`config.mk`:
```
export PLATFORM = ihp-sg13g2
export DESIGN_NAME = lpf_decimator
export DESIGN_NICKNAME = d
export VERILOG_FILES = /design/src/rtl/lpf_chain_pkg.sv /design/src/rtl/sample_fifo.sv /design/src/rtl/lpf_decimator.sv
export SDC_FILE = /design/constraint.sdc
export NUM_CORES = 1
export LEC_CHECK = 0
export ABC_AREA = 1
export BUFFER_PORTS_ARGS = -buffer_cell sg13g2_buf_2
export CAP_MARGIN = 20
export CORE_ASPECT_RATIO = 1.2
export CORE_UTILIZATION = 35
export DETAILED_ROUTE_END_ITERATION = 6
export HOLD_SLACK_MARGIN = 0.06
export PLACE_DENSITY = 0.64
export SETUP_SLACK_MARGIN = 0.2
export SLEW_MARGIN = 0
export SYNTH_ARGS = -nofsm -noshare
export SYNTH_HDL_FRONTEND = slang
export SYNTH_SLANG_ARGS = --single-unit
export TNS_END_PERCENT = 10
```
`constraint.sdc`:
```
create_clock -name clk_i -period 1.5 [get_ports clk_i]
set_clock_uncertainty 0.2 [all_clocks]
set_input_delay 0.075 -clock clk_i [delete_from_list [all_inputs] [get_ports clk_i]]
set_output_delay 0.075 -clock clk_i [all_outputs]
set_load 0.1 [all_outputs]
```
`src/rtl/lpf_chain_pkg.sv`:
```
// Constants shared along the LPF -> decimator -> compression chain.
// Sample format is two's complement and passes through the decimator unmodified.
package lpf_chain_pkg;

   localparam int unsigned SampleBits  = 10;
   typedef logic [SampleBits-1:0] sample_t;

   localparam int unsigned DecimFactor = 4;
   localparam int unsigned FifoDepth   = 8;

endpackage

```
`src/rtl/sample_fifo.sv`:
```
// First-word fall-through sample FIFO with register storage and asynchronous read.
// Pointers carry one extra MSB so full and empty are distinguishable.
module sample_fifo
   import lpf_chain_pkg::*;
#(
   parameter int unsigned DataWidth = SampleBits,
   parameter int unsigned Depth     = FifoDepth
) (
   input  logic                     clk_i,
   input  logic                     rst_i,
   input  logic                     push_i,
   input  logic                     pop_i,
   input  logic [DataWidth-1:0]     data_i,
   output logic [DataWidth-1:0]     data_o,
   output logic [$clog2(Depth):0]   level_o,
   output logic                     full_o,
   output logic                     empty_o
);

   localparam int unsigned AddrBits  = $clog2(Depth);
   localparam int unsigned LevelBits = AddrBits + 1;
   localparam logic [AddrBits:0] DepthLevel = LevelBits'(Depth);

   if (Depth < 2 || (Depth & (Depth - 1)) != 0) begin : gen_depth_check
      $error("sample_fifo: Depth must be a power of two and >= 2");
   end

   logic [AddrBits:0]    wr_ptr_q, wr_ptr_d;
   logic [AddrBits:0]    rd_ptr_q, rd_ptr_d;
   logic [DataWidth-1:0] mem_q [Depth];

   always_comb begin
      wr_ptr_d = wr_ptr_q;
      rd_ptr_d = rd_ptr_q;
      if (push_i) wr_ptr_d = wr_ptr_q + LevelBits'(1);
      if (pop_i)  rd_ptr_d = rd_ptr_q + LevelBits'(1);
   end

   always_ff @(posedge clk_i or posedge rst_i) begin
      if (rst_i) begin
         wr_ptr_q <= '0;
         rd_ptr_q <= '0;
      end else begin
         wr_ptr_q <= wr_ptr_d;
         rd_ptr_q <= rd_ptr_d;
      end
   end

   // Full-with-pop writes the slot being vacated; the read is async so the old head is seen first.
   always_ff @(posedge clk_i) begin
      if (push_i) mem_q[wr_ptr_q[AddrBits-1:0]] <= data_i;
   end

   assign level_o = wr_ptr_q - rd_ptr_q;
   assign full_o  = (level_o == DepthLevel);
   assign empty_o = (wr_ptr_q == rd_ptr_q);
   assign data_o  = empty_o ? '0 : mem_q[rd_ptr_q[AddrBits-1:0]];

endmodule

```
`src/rtl/lpf_decimator.sv`:
```
// Keeps every Factor-th LPF sample (re-aligned by sync_i), buffers kept samples in a FIFO
// and offers them downstream over valid/ready with a sticky overflow flag.
module lpf_decimator
   import lpf_chain_pkg::*;
#(
   parameter int unsigned DataBits = SampleBits,
   parameter int unsigned Factor   = DecimFactor,
   parameter int unsigned Depth    = FifoDepth
) (
   input  logic                    clk_i,
   input  logic                    rst_i,
   input  logic [DataBits-1:0]     data_i,
   input  logic                    valid_i,
   input  logic                    sync_i,
   input  logic                    ovf_clear_i,
   output logic [DataBits-1:0]     data_o,
   output logic                    valid_o,
   input  logic                    ready_i,
   output logic [$clog2(Depth):0]  level_o,
   output logic                    overflow_o
);

   localparam int unsigned PhaseBits = (Factor > 1) ? $clog2(Factor) : 1;
   localparam logic [PhaseBits-1:0] PhaseMax = PhaseBits'(Factor - 1);

   if (Factor < 1) begin : gen_factor_check
      $error("lpf_decimator: Factor must be >= 1");
   end

   logic [PhaseBits-1:0] phase_q, phase_d;
   logic                 overflow_q, overflow_d;
   logic                 keep, push, pop, fifo_full, fifo_empty;

   assign keep = valid_i && (phase_q == '0 || sync_i);
   assign pop  = valid_o && ready_i;
   assign push = keep && (!fifo_full || pop);

   always_comb begin
      phase_d = phase_q;
      if (Factor == 1) begin
         phase_d = '0;
      end else if (valid_i) begin
         if (sync_i)                phase_d = PhaseBits'(1);
         else if (phase_q == PhaseMax) phase_d = '0;
         else                       phase_d = phase_q + PhaseBits'(1);
      end else if (sync_i) begin
         phase_d = '0;
      end
   end

   // A drop in the same cycle as a clear request leaves the flag set.
   always_comb begin
      overflow_d = overflow_q;
      if (keep && fifo_full && !pop) overflow_d = 1'b1;
      else if (ovf_clear_i)          overflow_d = 1'b0;
   end

   always_ff @(posedge clk_i or posedge rst_i) begin
      if (rst_i) begin
         phase_q    <= '0;
         overflow_q <= 1'b0;
      end else begin
         phase_q    <= phase_d;
         overflow_q <= overflow_d;
      end
   end

   sample_fifo #(
      .DataWidth (DataBits),
      .Depth     (Depth)
   ) u_fifo (
      .clk_i   (clk_i),
      .rst_i   (rst_i),
      .push_i  (push),
      .pop_i   (pop),
      .data_i  (data_i),
      .data_o  (data_o),
      .level_o (level_o),
      .full_o  (fifo_full),
      .empty_o (fifo_empty)
   );

   assign valid_o    = !fifo_empty;
   assign overflow_o = overflow_q;

endmodule
```
After elaboration in Yosys (flattened, before gate mapping)
Memories as Yosys holds them, arrays and structs flattened.
Index checks and enable logic that the tools add are counted.

operators by class
  reduce and logical (&&, ||, !) cells = 13
  add/sub/neg operators = 4
  eq/ne operators = 3
  multiplexer cells = 9

operator list
  operator               number
  $mux W10               1
  $add A4 B1 Y4 const B  2
  $mux W2                4
  $logic_and A1 B1 Y1    5
  $eq A4 B4 Y1           1
  $eq A4 B4 Y1 const B   1
  $mux W1                4
  $reduce_bool A2 Y1     2
  $sub A4 B4 Y4          1
  $logic_not A1 Y1       3
  $add A2 B1 Y2 const B  1
  $eq A2 B2 Y1 const B   1
  $logic_not A2 Y1       1
  $logic_or A1 B1 Y1     2

storage, ports and cells
  output and inout bits = 16
  input port bits = 16
  word-level logic and storage cells = 34
  memories kept = 1
  memory bits (writable) = 80
  register bits after elaboration = 11

memory list
  name          words  width  read ports  clocked after Yosys merged registers in  wr ports  line               source
  u_fifo.mem_q  8      10     1           0                                        1         sample_fifo.sv:30  logic [DataWidth-1:0] mem_q [Depth];

Depth between registers and ports, before layout
Gate-level depths: netlist of the first run.

  depth in word-level cells = 7
  mapped depth = 14
  depth with buffers taken out = 11

Modules after synthesis
A second synthesis of the first run with hierarchy kept.

unflattened totals
  cell total of the unflattened synthesis = 496
  area total of the unflattened synthesis = 8,023.0 µm²

modules (own cells, without submodules)
  module         cells an instance  sequential area each (µm²)  area each (µm²)  instances
  sample_fifo    475                4,311.0                     7,705.5          1
  lpf_decimator  21                 147.0                       317.5            1

Least setup slack after synthesis of the first run
OpenSTA, ideal clock, no wires.

  path kind = reg2reg
  start = register u_fifo.wr_ptr_q[0]
  end = memory u_fifo.mem_q[4][0] in the netlist's numbering
  path slack = -0.545 ns
  required time = 1.181 ns
  period minus slack after synthesis = 2.045 ns
  arrival = 1.726 ns
  cell stages (with the launch flop) = 12
  cells stage by stage = dfrbpq_1 buf_8 inv_4 nand2_2 a21oi_2 xnor2_1 nor2_2 a21oi_2 buf_8 buf_4 nand4_1 nand2_1

between the ends
  word-level cells in the longest chain between the ends = 7
  elaborated cells on any way between the ends = 10
  classes of those cells = add/sub (1); eq/ne (2); mux (2); reduce/logical (5)

ends and longest elaborated chain
  element                        line                 source
  start, declared                sample_fifo.sv:28    logic [AddrBits:0] wr_ptr_q, wr_ptr_d;
  start signal, assigned         sample_fifo.sv:44    wr_ptr_q <= wr_ptr_d;
  $sub A4 B4 Y4                  sample_fifo.sv:54    assign level_o = wr_ptr_q - rd_ptr_q;
  named net level_o[2]           lpf_decimator.sv:19  output logic [$clog2(Depth):0] level_o,
  $eq A4 B4 Y1                   sample_fifo.sv:55    assign full_o = (level_o == DepthLevel);
  $logic_not A1 Y1               lpf_decimator.sv:36  assign push = keep && (!fifo_full || pop);
  $logic_or A1 B1 Y1             lpf_decimator.sv:36
  $logic_and A1 B1 Y1            lpf_decimator.sv:36
  $mux W1                        sample_fifo.sv:51    if (push_i) mem_q[wr_ptr_q[AddrBits-1:0]] <= data_i;
  $mux W1 (not written as such)  sample_fifo.sv:51
  end, declared                  sample_fifo.sv:30

The timed path passes the listed nets, and every way through them passes these cells.

Final worst setup path of the first run
  start = register u_fifo.rd_ptr_q[1]
  end = output port data_o[3]

between the ends
  word-level cells in the longest chain between the ends = 2
  elaborated cells on any way between the ends = 3
  classes of those cells = eq/ne (1); mux (1); memory (1)

ends and longest elaborated chain
  element                                                line                 source
  start, declared                                        sample_fifo.sv:29    logic [AddrBits:0] rd_ptr_q, rd_ptr_d;
  start signal, assigned                                 sample_fifo.sv:45    rd_ptr_q <= rd_ptr_d;
  $mem_v2 Z8 W10 / $eq A4 B4 Y1 (equally long branches)  -
  $mux W10 (*)                                           sample_fifo.sv:57    assign data_o = empty_o ? '0 : mem_q[rd_ptr_q[AddrBits-1:0]];
  end, declared                                          lpf_decimator.sv:16  output logic [DataBits-1:0] data_o,

Every way passes the cells marked *; elsewhere a longest branch is shown, timed or not.

==> results of run 1 <==
==> metal layers <==
metal / vias to the layer above / wire length (um) / GRT usage [%]
Metal1: 2220 / - / -
Metal2: 1983 / 10100 / 18.6
Metal3: 134 / 7420 / 9.91
Metal4: 0 / 886 / 0.146
Metal5: - / 0 / 0
==> critical path: stages, from the launching register on <==
cell	delay (ns)
dfrbpq_2	0.21
buf_8	0.09
inv_8	0.03
nor2_2	0.07
buf_8	0.11
buf_2	0.09
a21oi_1	0.06
nand3_1	0.05
and3_2	0.18
buf_16	0.10
==> stage by stage <==
step / instance area, sq um / setup slack [ns] / TNS [ns] / utilization [%] / std cells
4_1_cts: 11800 / -0.0783 / -1.03 / 48.3 / 745
6_report: 11800 / -0.0591 / -0.789 / 48.5 / 746
5_1_grt: 11800 / -0.154 / -10.15 / 48.5 / 746
2_1_floorplan: 9240 / -0.514 / -44.33 / - / 633
3_5_place_dp: 10300 / -0.0495 / -0.591 / 42.5 / 699
3_3_place_gp: 10300 / -0.0128 / -0.0280 / 42.5 / 699
==> cells in the final DEF, fill, tap and decap left out, drive strengths merged <==
cell / synthesis / layout
buf: 42 / 134
a22oi: 10 / 10
tiehi: 1 / 80
nand2: 156 / 156
inv: 28 / 33
dfrbpq: 91 / 91
dlygate4sd3: 0 / 16
xnor2: 9 / 9
nand3: 42 / 42
nand4: 44 / 44
nor3: 3 / 3
nand2b: 41 / 41
nor2: 15 / 15
xor2: 2 / 2
and3: 10 / 10
a21oi: 15 / 15
o21ai: 45 / 45
==> layout make-up <==
cell class | instances | area share [%]
clock buffers | 17 | 6.35
clock inverters | 5 | 0.231
inverters | 28 | 1.62
multi-input cells | 392 | 30.3
flip-flops and latches | 91 | 37.9
tie cells | 80 | 4.92
repair buffers | 133 | 18.7
==> repair_timing <==
| action | CTS | global route |
|---|---|---|
| endpoints found under the setup margin | 101 | 101 |
| hold endpoints to repair | 90 | 0 |
| resized for setup | 73 | 8 |
| pin swaps | 23 | 16 |
| setup buffers | 8 | 1 |
| hold buffers | 16 | 0 |
==> registers in the layout, indices dropped and copies added, names as in the netlist <==
name,count
u_fifo.rd_ptr_q,4
phase_q,2
overflow_o,1
u_fifo.mem_q,80
u_fifo.wr_ptr_q,4
==> cells in the mapped netlist (3+ instances only) <==
cell	instances	area share (%)
buf_8	4	1.1
buf_1	21	1.8
dfrbpq_1	91	52
nand3_1	42	4.4
inv_1	25	1.6
nor2_1	13	1.1
nand2b_1	41	4.3
nand2_2	18	2.3
a22oi_1	10	1.3
o21ai_1	45	4.7
nor3_1	3	0.31
buf_4	17	2.9
nand2_1	138	12
a21oi_1	13	1.4
and3_1	10	1.5
xnor2_1	9	1.5
nand4_1	44	5.5
==> final timing paths <==
check	from	end	slack, ns	depth (start not counted)
min	u_fifo.mem_q[0][7]	u_fifo.mem_q[0][7]	0.09	2
max reg2reg	u_fifo.rd_ptr_q[1]	u_fifo.mem_q[7][8]	-0.04	11
min reg2reg	u_fifo.mem_q[0][7]	u_fifo.mem_q[0][7]	0.09	2
max	u_fifo.rd_ptr_q[1]	data_o[3]	-0.06	9
min in group asynchronous	rst_i	phase_q[1]	0.21	3
max in group asynchronous	rst_i	u_fifo.wr_ptr_q[3]	0.58	4
==> cell families (layout without fill, tap and decap cells) <==
logic type	count (synthesis)	after routing	synth area share (%)
DFF	91	91	51.5
AOI/OAI and AO/OA	70	70	7.67
buffers and inverters	70	183	7.69
and+or+nand+nor	311	311	31.2
other	1	80	0.0839
xor gates and xnor gates	11	11	1.84
==> impl_metrics.csv, run 1 <==
group,metric,value,unit
status,outcome,"finished, violations left",
status,violations,"fanout limit, setup timing",
floorplan,coreArea,24300,sq um
sta,whs,0.0892,ns
clock_network,clk_pin_slew,0.03,ns
placement,portBuffers,31,
sta,tightest_slew,0.234,ns
setup_path,arrival,1.28,ns
yosys,yosys_warnings,1,
global_routing,antenna_found_initial,0,
yosys,synth.distinct_cells,24,
placement,finalWeightedCongestion,0.476,
route,routed-via-count,4337,
global_routing,grt_use_total,6.94,%
yosys,ys_seq_area_share,51.5,%
global_routing,grt_max_degree,17,
route,firstDrtPassIters,5,
route,finalWirelength,18400,um
final_layout,fin_nets,759,
final_layout,area_growth,36.3,%
route,wl_per_cell,24.6,um
yosys,syn_avg_cell_area,15.6,sq um
sta,slew_headroom,90.7,%
min_path,hold_class,"reg -> reg",
yosys,syn_area,8650,sq um
clock_network,cts_htree_levels,4,
global_routing,grt_pass1_wl,28600,um
clock_network,root_buffer,"buf_8",
sta,rsz0062_at_grt,"yes",
floorplan,n_tap_cell,0,
final_layout,regArea,4470,sq um
sta,finalCritPeriodShare,104,%
route,antenna_left,0,
sta,fmaxAchievable,641,MHz
final_layout,drive_gt1_share,21.2,%
route,drc,0,
floorplan,die_area,37000,sq um
clock_network,clock_latency,0.30,ns
final_layout,num_antenna_cells,0,
clock_network,cts_buffers,17,
floorplan,std_cell_rows,45,
clock_network,cts_tree,"done",
sta,hold_violations,0,
setup_path,startpoint_type,"flip-flop",
sta,drv_slew,0,
sta,drv_fanout,1,
global_routing,first_global_vias,4302,
clock_network,clockBufferDepth,2,
floorplan,dieHeight,207,um
floorplan,die_x,179,um
floorplan,initial_core_util,35.6,%
route,vias_per_cell,5.81,
clock_network,clock_sinks,91,
sta,min_period,1.56,ns
global_routing,grt_overflow,0,
floorplan,boundaryPins,32,
job,cap_violations,0,
sta,setup_ws,-0.0591,ns
route,drt_iter0_markers,301,
yosys,netlist_instances,554,
setup_path,worstSetupPathType,"reg -> out",
yosys,synth-seq-cells,91,
yosys,synth-main-ff-cell,"dfrbpq_1",
placement,place.detailed.hpwl,13800,um
setup_path,critical_path.endpoint_type,"output port",
setup_path,path_max_fanout,7,
sta,setup_viol,44,
final_layout,multi_input_area,3570,sq um
setup_path,required,1.22,ns
final_layout,fillerInstances,1428,
Power of run 1 is left out: the tool's default activity adds up to more than one toggle a clock period on the data nets, which glitch-free logic cannot reach.
==> run 2: changes to the inputs <==
MAX_ROUTING_LAYER = Metal4   (was default)
clock period = 1.85 ns   (was 1.5 ns; I/O delays follow)
==> run 2 against run 1 <==
  * The flow finishes with violations (fanout limit)
  * Via count down 1.5%
  * Setup slack better by 0.29 ns
  * Sequential share of layout area up 1.7 points
  * Highest routed layer unchanged
==> impl_metrics.csv, run 2 (synthesis gave the netlist of run 1 again) <==
group,metric,value,unit
status,outcome,"finished, violations left",
status,violations,"fanout limit",
floorplan,die_x,179,um
global_routing,antenna_found_initial,0,
clock_network,cts_tree,"done",
setup_path,required,1.56,ns
setup_path,startpoint_type,"flip-flop",
sta,slew_headroom,90.2,%
min_path,hold_class,"reg -> reg",
route,finalWirelength,17900,um
clock_network,clk_pin_slew,0.03,ns
setup_path,worstSetupPathType,"reg -> out",
clock_network,root_buffer,"buf_8",
floorplan,initial_core_util,35.6,%
final_layout,drive_gt1_share,17.6,%
final_layout,final_cell_mix,"nand2_1 (137), dfrbpq_1 (87), tiehi (80)",
min_path,hold_depth,1,
route,drt_iter0_markers,270,
clock_network,clock_sinks,91,
route,wl_metal3,7260,um
floorplan,coreArea,24300,sq um
sta,whs,0.0819,ns
floorplan,dieHeight,207,um
setup_path,rrSetupSlack,0.25,ns
setup_path,startpoint,"u_fifo.rd_ptr_q[1]",
route,drc,0,
clock_network,cts_buffers,17,
setup_path,r2r-start,"u_fifo.wr_ptr_q[1]",
setup_path,arrival,1.32,ns
sta,fmaxAchievable,619,MHz
job,cap_violations,0,
route,wl_metal4,910,um
sta,rsz0062_at_grt,"yes",
route,routed-via-count,4272,
setup_path,critical_path.endpoint_type,"output port",
min_path,whs_endpoint,"u_fifo.rd_ptr_q[3]",
global_routing,grt_overflow,0,
setup_path,reg2reg_to,"overflow_o",
final_layout,final_util,46.4,%
sta,hold_violations,0,
final_layout,area_growth,30.4,%
global_routing,first_global_vias,4332,
floorplan,boundaryPins,32,
sta,tightest_slew,0.245,ns
placement,finalWeightedCongestion,0.586,
route,firstDrtPassIters,4,
setup_path,reg2reg_depth,8,
placement,portBuffers,31,
sta,setup_viol,0,
route,wl_per_cell,24.3,um
placement,place.detailed.hpwl,13700,um
floorplan,n_tap_cell,0,
final_layout,fillerInstances,1458,
final_layout,fin_cells,734,
floorplan,die_area,37000,sq um
placement,placed_cells,681,
route,vias_per_cell,5.82,
sta,drv_slew,0,
clock_network,clock_latency,0.30,ns
clock_network,cts_htree_levels,4,
global_routing,grt_max_degree,17,
setup_path,path_max_fanout,8,
final_layout,num_antenna_cells,0,
final_layout,largest_register_ffs,80,
sta,final.setup.tns,0,ns
min_path,hold_path_startpoint,"u_fifo.rd_ptr_q[3]",
sta,drv_fanout,1,
final_layout,fin_nets,747,
route,antenna_left,0,
sta,finalCritPeriodShare,87.3,%
sta,min_period,1.62,ns
route,wl_metal2,9700,um
global_routing,grt_use_total,9.26,%
clock_network,clockBufferDepth,2,
global_routing,grt_pass1_wl,28200,um
final_layout,final_common_cell,"nand2_1",
floorplan,std_cell_rows,45,
## run 2: repair_timing
item	CTS	global route
hold buffers	17	0
gates resized for setup	42	28
setup buffers	4	10
endpoints found under the hold margin	90	0
endpoints found under the setup margin	64	79
pin swaps	5	11
## run 2: critical path, stage by stage, from the launching register on
cell	delay, ns
dfrbpq_2	0.21
inv_1	0.07
buf_4	0.14
buf_4	0.13
nand3_1	0.10
nand3_1	0.07
and3_1	0.19
buf_16	0.12
## run 2: cell type report
type	count	area (sq um)	share of cell area [%]
multi-input combinational	392	3530	31.3
sequential	91	4470	39.6
timing repair buffer	121	1750	15.5
clock buffer	17	749	6.64
tie	80	581	5.14
inverter	28	183	1.62
clock inverter	5	27.2	0.241
## run 2: per-layer routing
layer   share of wire [%]  GRT usage (%)
Metal3                 41           9.92
Metal2                 54           17.7
Metal4                5.1              0
Metal5                  0              -
## run 2: stage by stage
| stage | setup slack, ns | instance area, sq um |
|---|---|---|
| floorplan | -0.164 | 9240 |
| global placement | 0.177 | 9860 |
| detailed placement | 0.147 | 9860 |
| CTS | 0.211 | 11100 |
| global route | 0.150 | 11300 |
| finish | 0.235 | 11300 |
## run 2: worst max path at each step
stage,slack (ns),to,depth (start not counted)
floorplan,-0.16,u_fifo.mem_q[4][8],11
global placement,0.18,u_fifo.mem_q[4][5],10
detailed placement,0.15,u_fifo.mem_q[3][5],11
CTS,0.21,data_o[3],9
global route,0.15,overflow_o,10
finish,0.23,data_o[9],7
Power of run 2 is left out for the same reason.
==> run 3: changes to the inputs <==
clock period = 1.5 ns   (was 1.85 ns; I/O delays follow)
==> run 3 against run 2 <==
  * The flow finishes with violations (fanout limit, setup timing)
  * Utilization up 2.1 points
  * Non-clock buffer count up 12
  * Final area up 4.5%
  * Critical endpoint is now data_o[3]
  * Critical path depth up 2
  * Register-to-register slack worse by 0.29 ns
==> impl_metrics.csv, run 3 (synthesis gave the netlist of run 1 again) <==
group,metric,value,unit
placement,finalWeightedCongestion,0.588,
clock_network,root_buffer,"buf_8",
floorplan,boundaryPins,32,
sta,slew_headroom,90.7,%
final_layout,final_cell_mix,"nand2_1 (133), dfrbpq_1 (84), tiehi (80)",
route,firstDrtPassIters,5,
setup_path,arrival,1.30,ns
final_layout,largest_register_ffs,80,
sta,hold_violations,0,
clock_network,clockBufferDepth,2,
final_layout,area_growth,36.3,%
sta,drv_fanout,1,
route,drc,0,
sta,setup_viol,61,
final_layout,stdcell_area,11800,sq um
route,antenna_left,0,
sta,tightest_slew,0.233,ns
floorplan,die_area,37000,sq um
sta,fmaxAchievable,636,MHz
final_layout,drive_gt1_share,21.2,%
global_routing,grt_pass1_wl,28700,um
status,violations,"fanout limit, setup timing",
clock_network,cts_htree_levels,4,
setup_path,startpoint_type,"flip-flop",
final_layout,num_antenna_cells,0,
clock_network,clock_sinks,91,
setup_path,worstSetupPathType,"reg -> out",
floorplan,die_x,179,um
setup_path,required,1.22,ns
global_routing,antenna_found_initial,0,
route,finalWirelength,18400,um
route,vias_per_cell,5.79,
global_routing,grt_use_total,9.58,%
floorplan,std_cell_rows,45,
min_path,hold_class,"reg -> reg",
placement,place.detailed.hpwl,13800,um
global_routing,first_global_vias,4322,
clock_network,cts_tree,"done",
sta,finalCritPeriodShare,105,%
setup_path,rrSetupSlack,-0.04,ns
sta,rsz0062_at_grt,"yes",
global_routing,grt_max_degree,17,
floorplan,coreArea,24300,sq um
floorplan,dieHeight,207,um
setup_path,path_max_fanout,7,
clock_network,cts_buffers,17,
setup_path,critical_path.endpoint_type,"output port",
clock_network,clk_pin_slew,0.03,ns
route,drt_iter0_markers,290,
placement,dpl_cell_area,10300,sq um
final_layout,final_common_cell,"nand2_1",
global_routing,grt_overflow,0,
floorplan,n_tap_cell,0,
route,routed-via-count,4321,
job,cap_violations,0,
final_layout,fin_nets,759,
clock_network,clock_latency,0.30,ns
sta,final.setup.tns,-1.08,ns
route,wl_per_cell,24.7,um
placement,portBuffers,31,
sta,min_period,1.57,ns
floorplan,initial_core_util,35.6,%
sta,drv_slew,0,
status,outcome,"finished, violations left",
sta,setup_ws,-0.0715,ns
[run 3: cell types whose count changed in the layout (fill, tap and decap cells not counted), sizes merged]
cell and delta:
buf +13, dlygate4sd3 -1
[run 3: stage by stage]
step / instances / setup slack, ns / hold slack, ns / util, %
5_1_grt: 746 / -0.151 / 0.0971 / 48.5
6_report: 746 / -0.0715 / 0.0886 / 48.5
2_1_floorplan: 633 / -0.514 / -0.0416 / -
3_5_place_dp: 699 / -0.0495 / 0.0479 / 42.5
4_1_cts: 745 / -0.0783 / 0.0872 / 48.3
3_3_place_gp: 699 / -0.0128 / 0.0439 / 42.5
[run 3: timing repair]
item | 4_1_cts | 5_1_grt
setup buffers | 8 | 1
endpoints found under the hold margin | 90 | 0
pin swaps | 23 | 16
setup endpoints to repair | 101 | 101
gates resized for setup | 73 | 8
hold buffers | 16 | 0
[run 3: worst paths after layout]
path                                     from  cells after the start                 end
setup / recovery           u_fifo.rd_ptr_q[1]                      9           data_o[3]
hold reg to reg            u_fifo.mem_q[0][7]                      2  u_fifo.mem_q[0][7]
setup reg to reg           u_fifo.rd_ptr_q[1]                     11  u_fifo.mem_q[7][8]
min in group asynchronous               rst_i                      3          phase_q[1]
max in group asynchronous               rst_i                      4  u_fifo.wr_ptr_q[0]
hold / removal             u_fifo.mem_q[0][7]                      2  u_fifo.mem_q[0][7]
[run 3: layer usage]
metal   vias to the layer above  track usage, %  wire, um
Metal3                      136            10.1      7480
Metal2                     1968            18.4      9980
Metal5                        -               -         0
Metal4                        0           0.146       960
Metal1                     2217               -         -
[run 3: layout make-up]
type / count / area, sq um
Clock buffer: 17 / 749
Clock inverter: 5 / 27.2
Fill cell: 1428 / 12500
Inverter: 28 / 191
Multi-Input combinational cell: 392 / 3570
Sequential cell: 91 / 4470
Tie cell: 80 / 581
Timing Repair Buffer: 133 / 2200
[run 3: critical path, cell delays in order (launching register included)]
cell and delay, ns:
dfrbpq_2 0.21, buf_8 0.09, inv_8 0.03, nor2_2 0.07
buf_8 0.11, buf_2 0.09, a21oi_1 0.06, nand3_1 0.05
and3_2 0.18, buf_16 0.11
Power of run 3 is left out for the same reason.
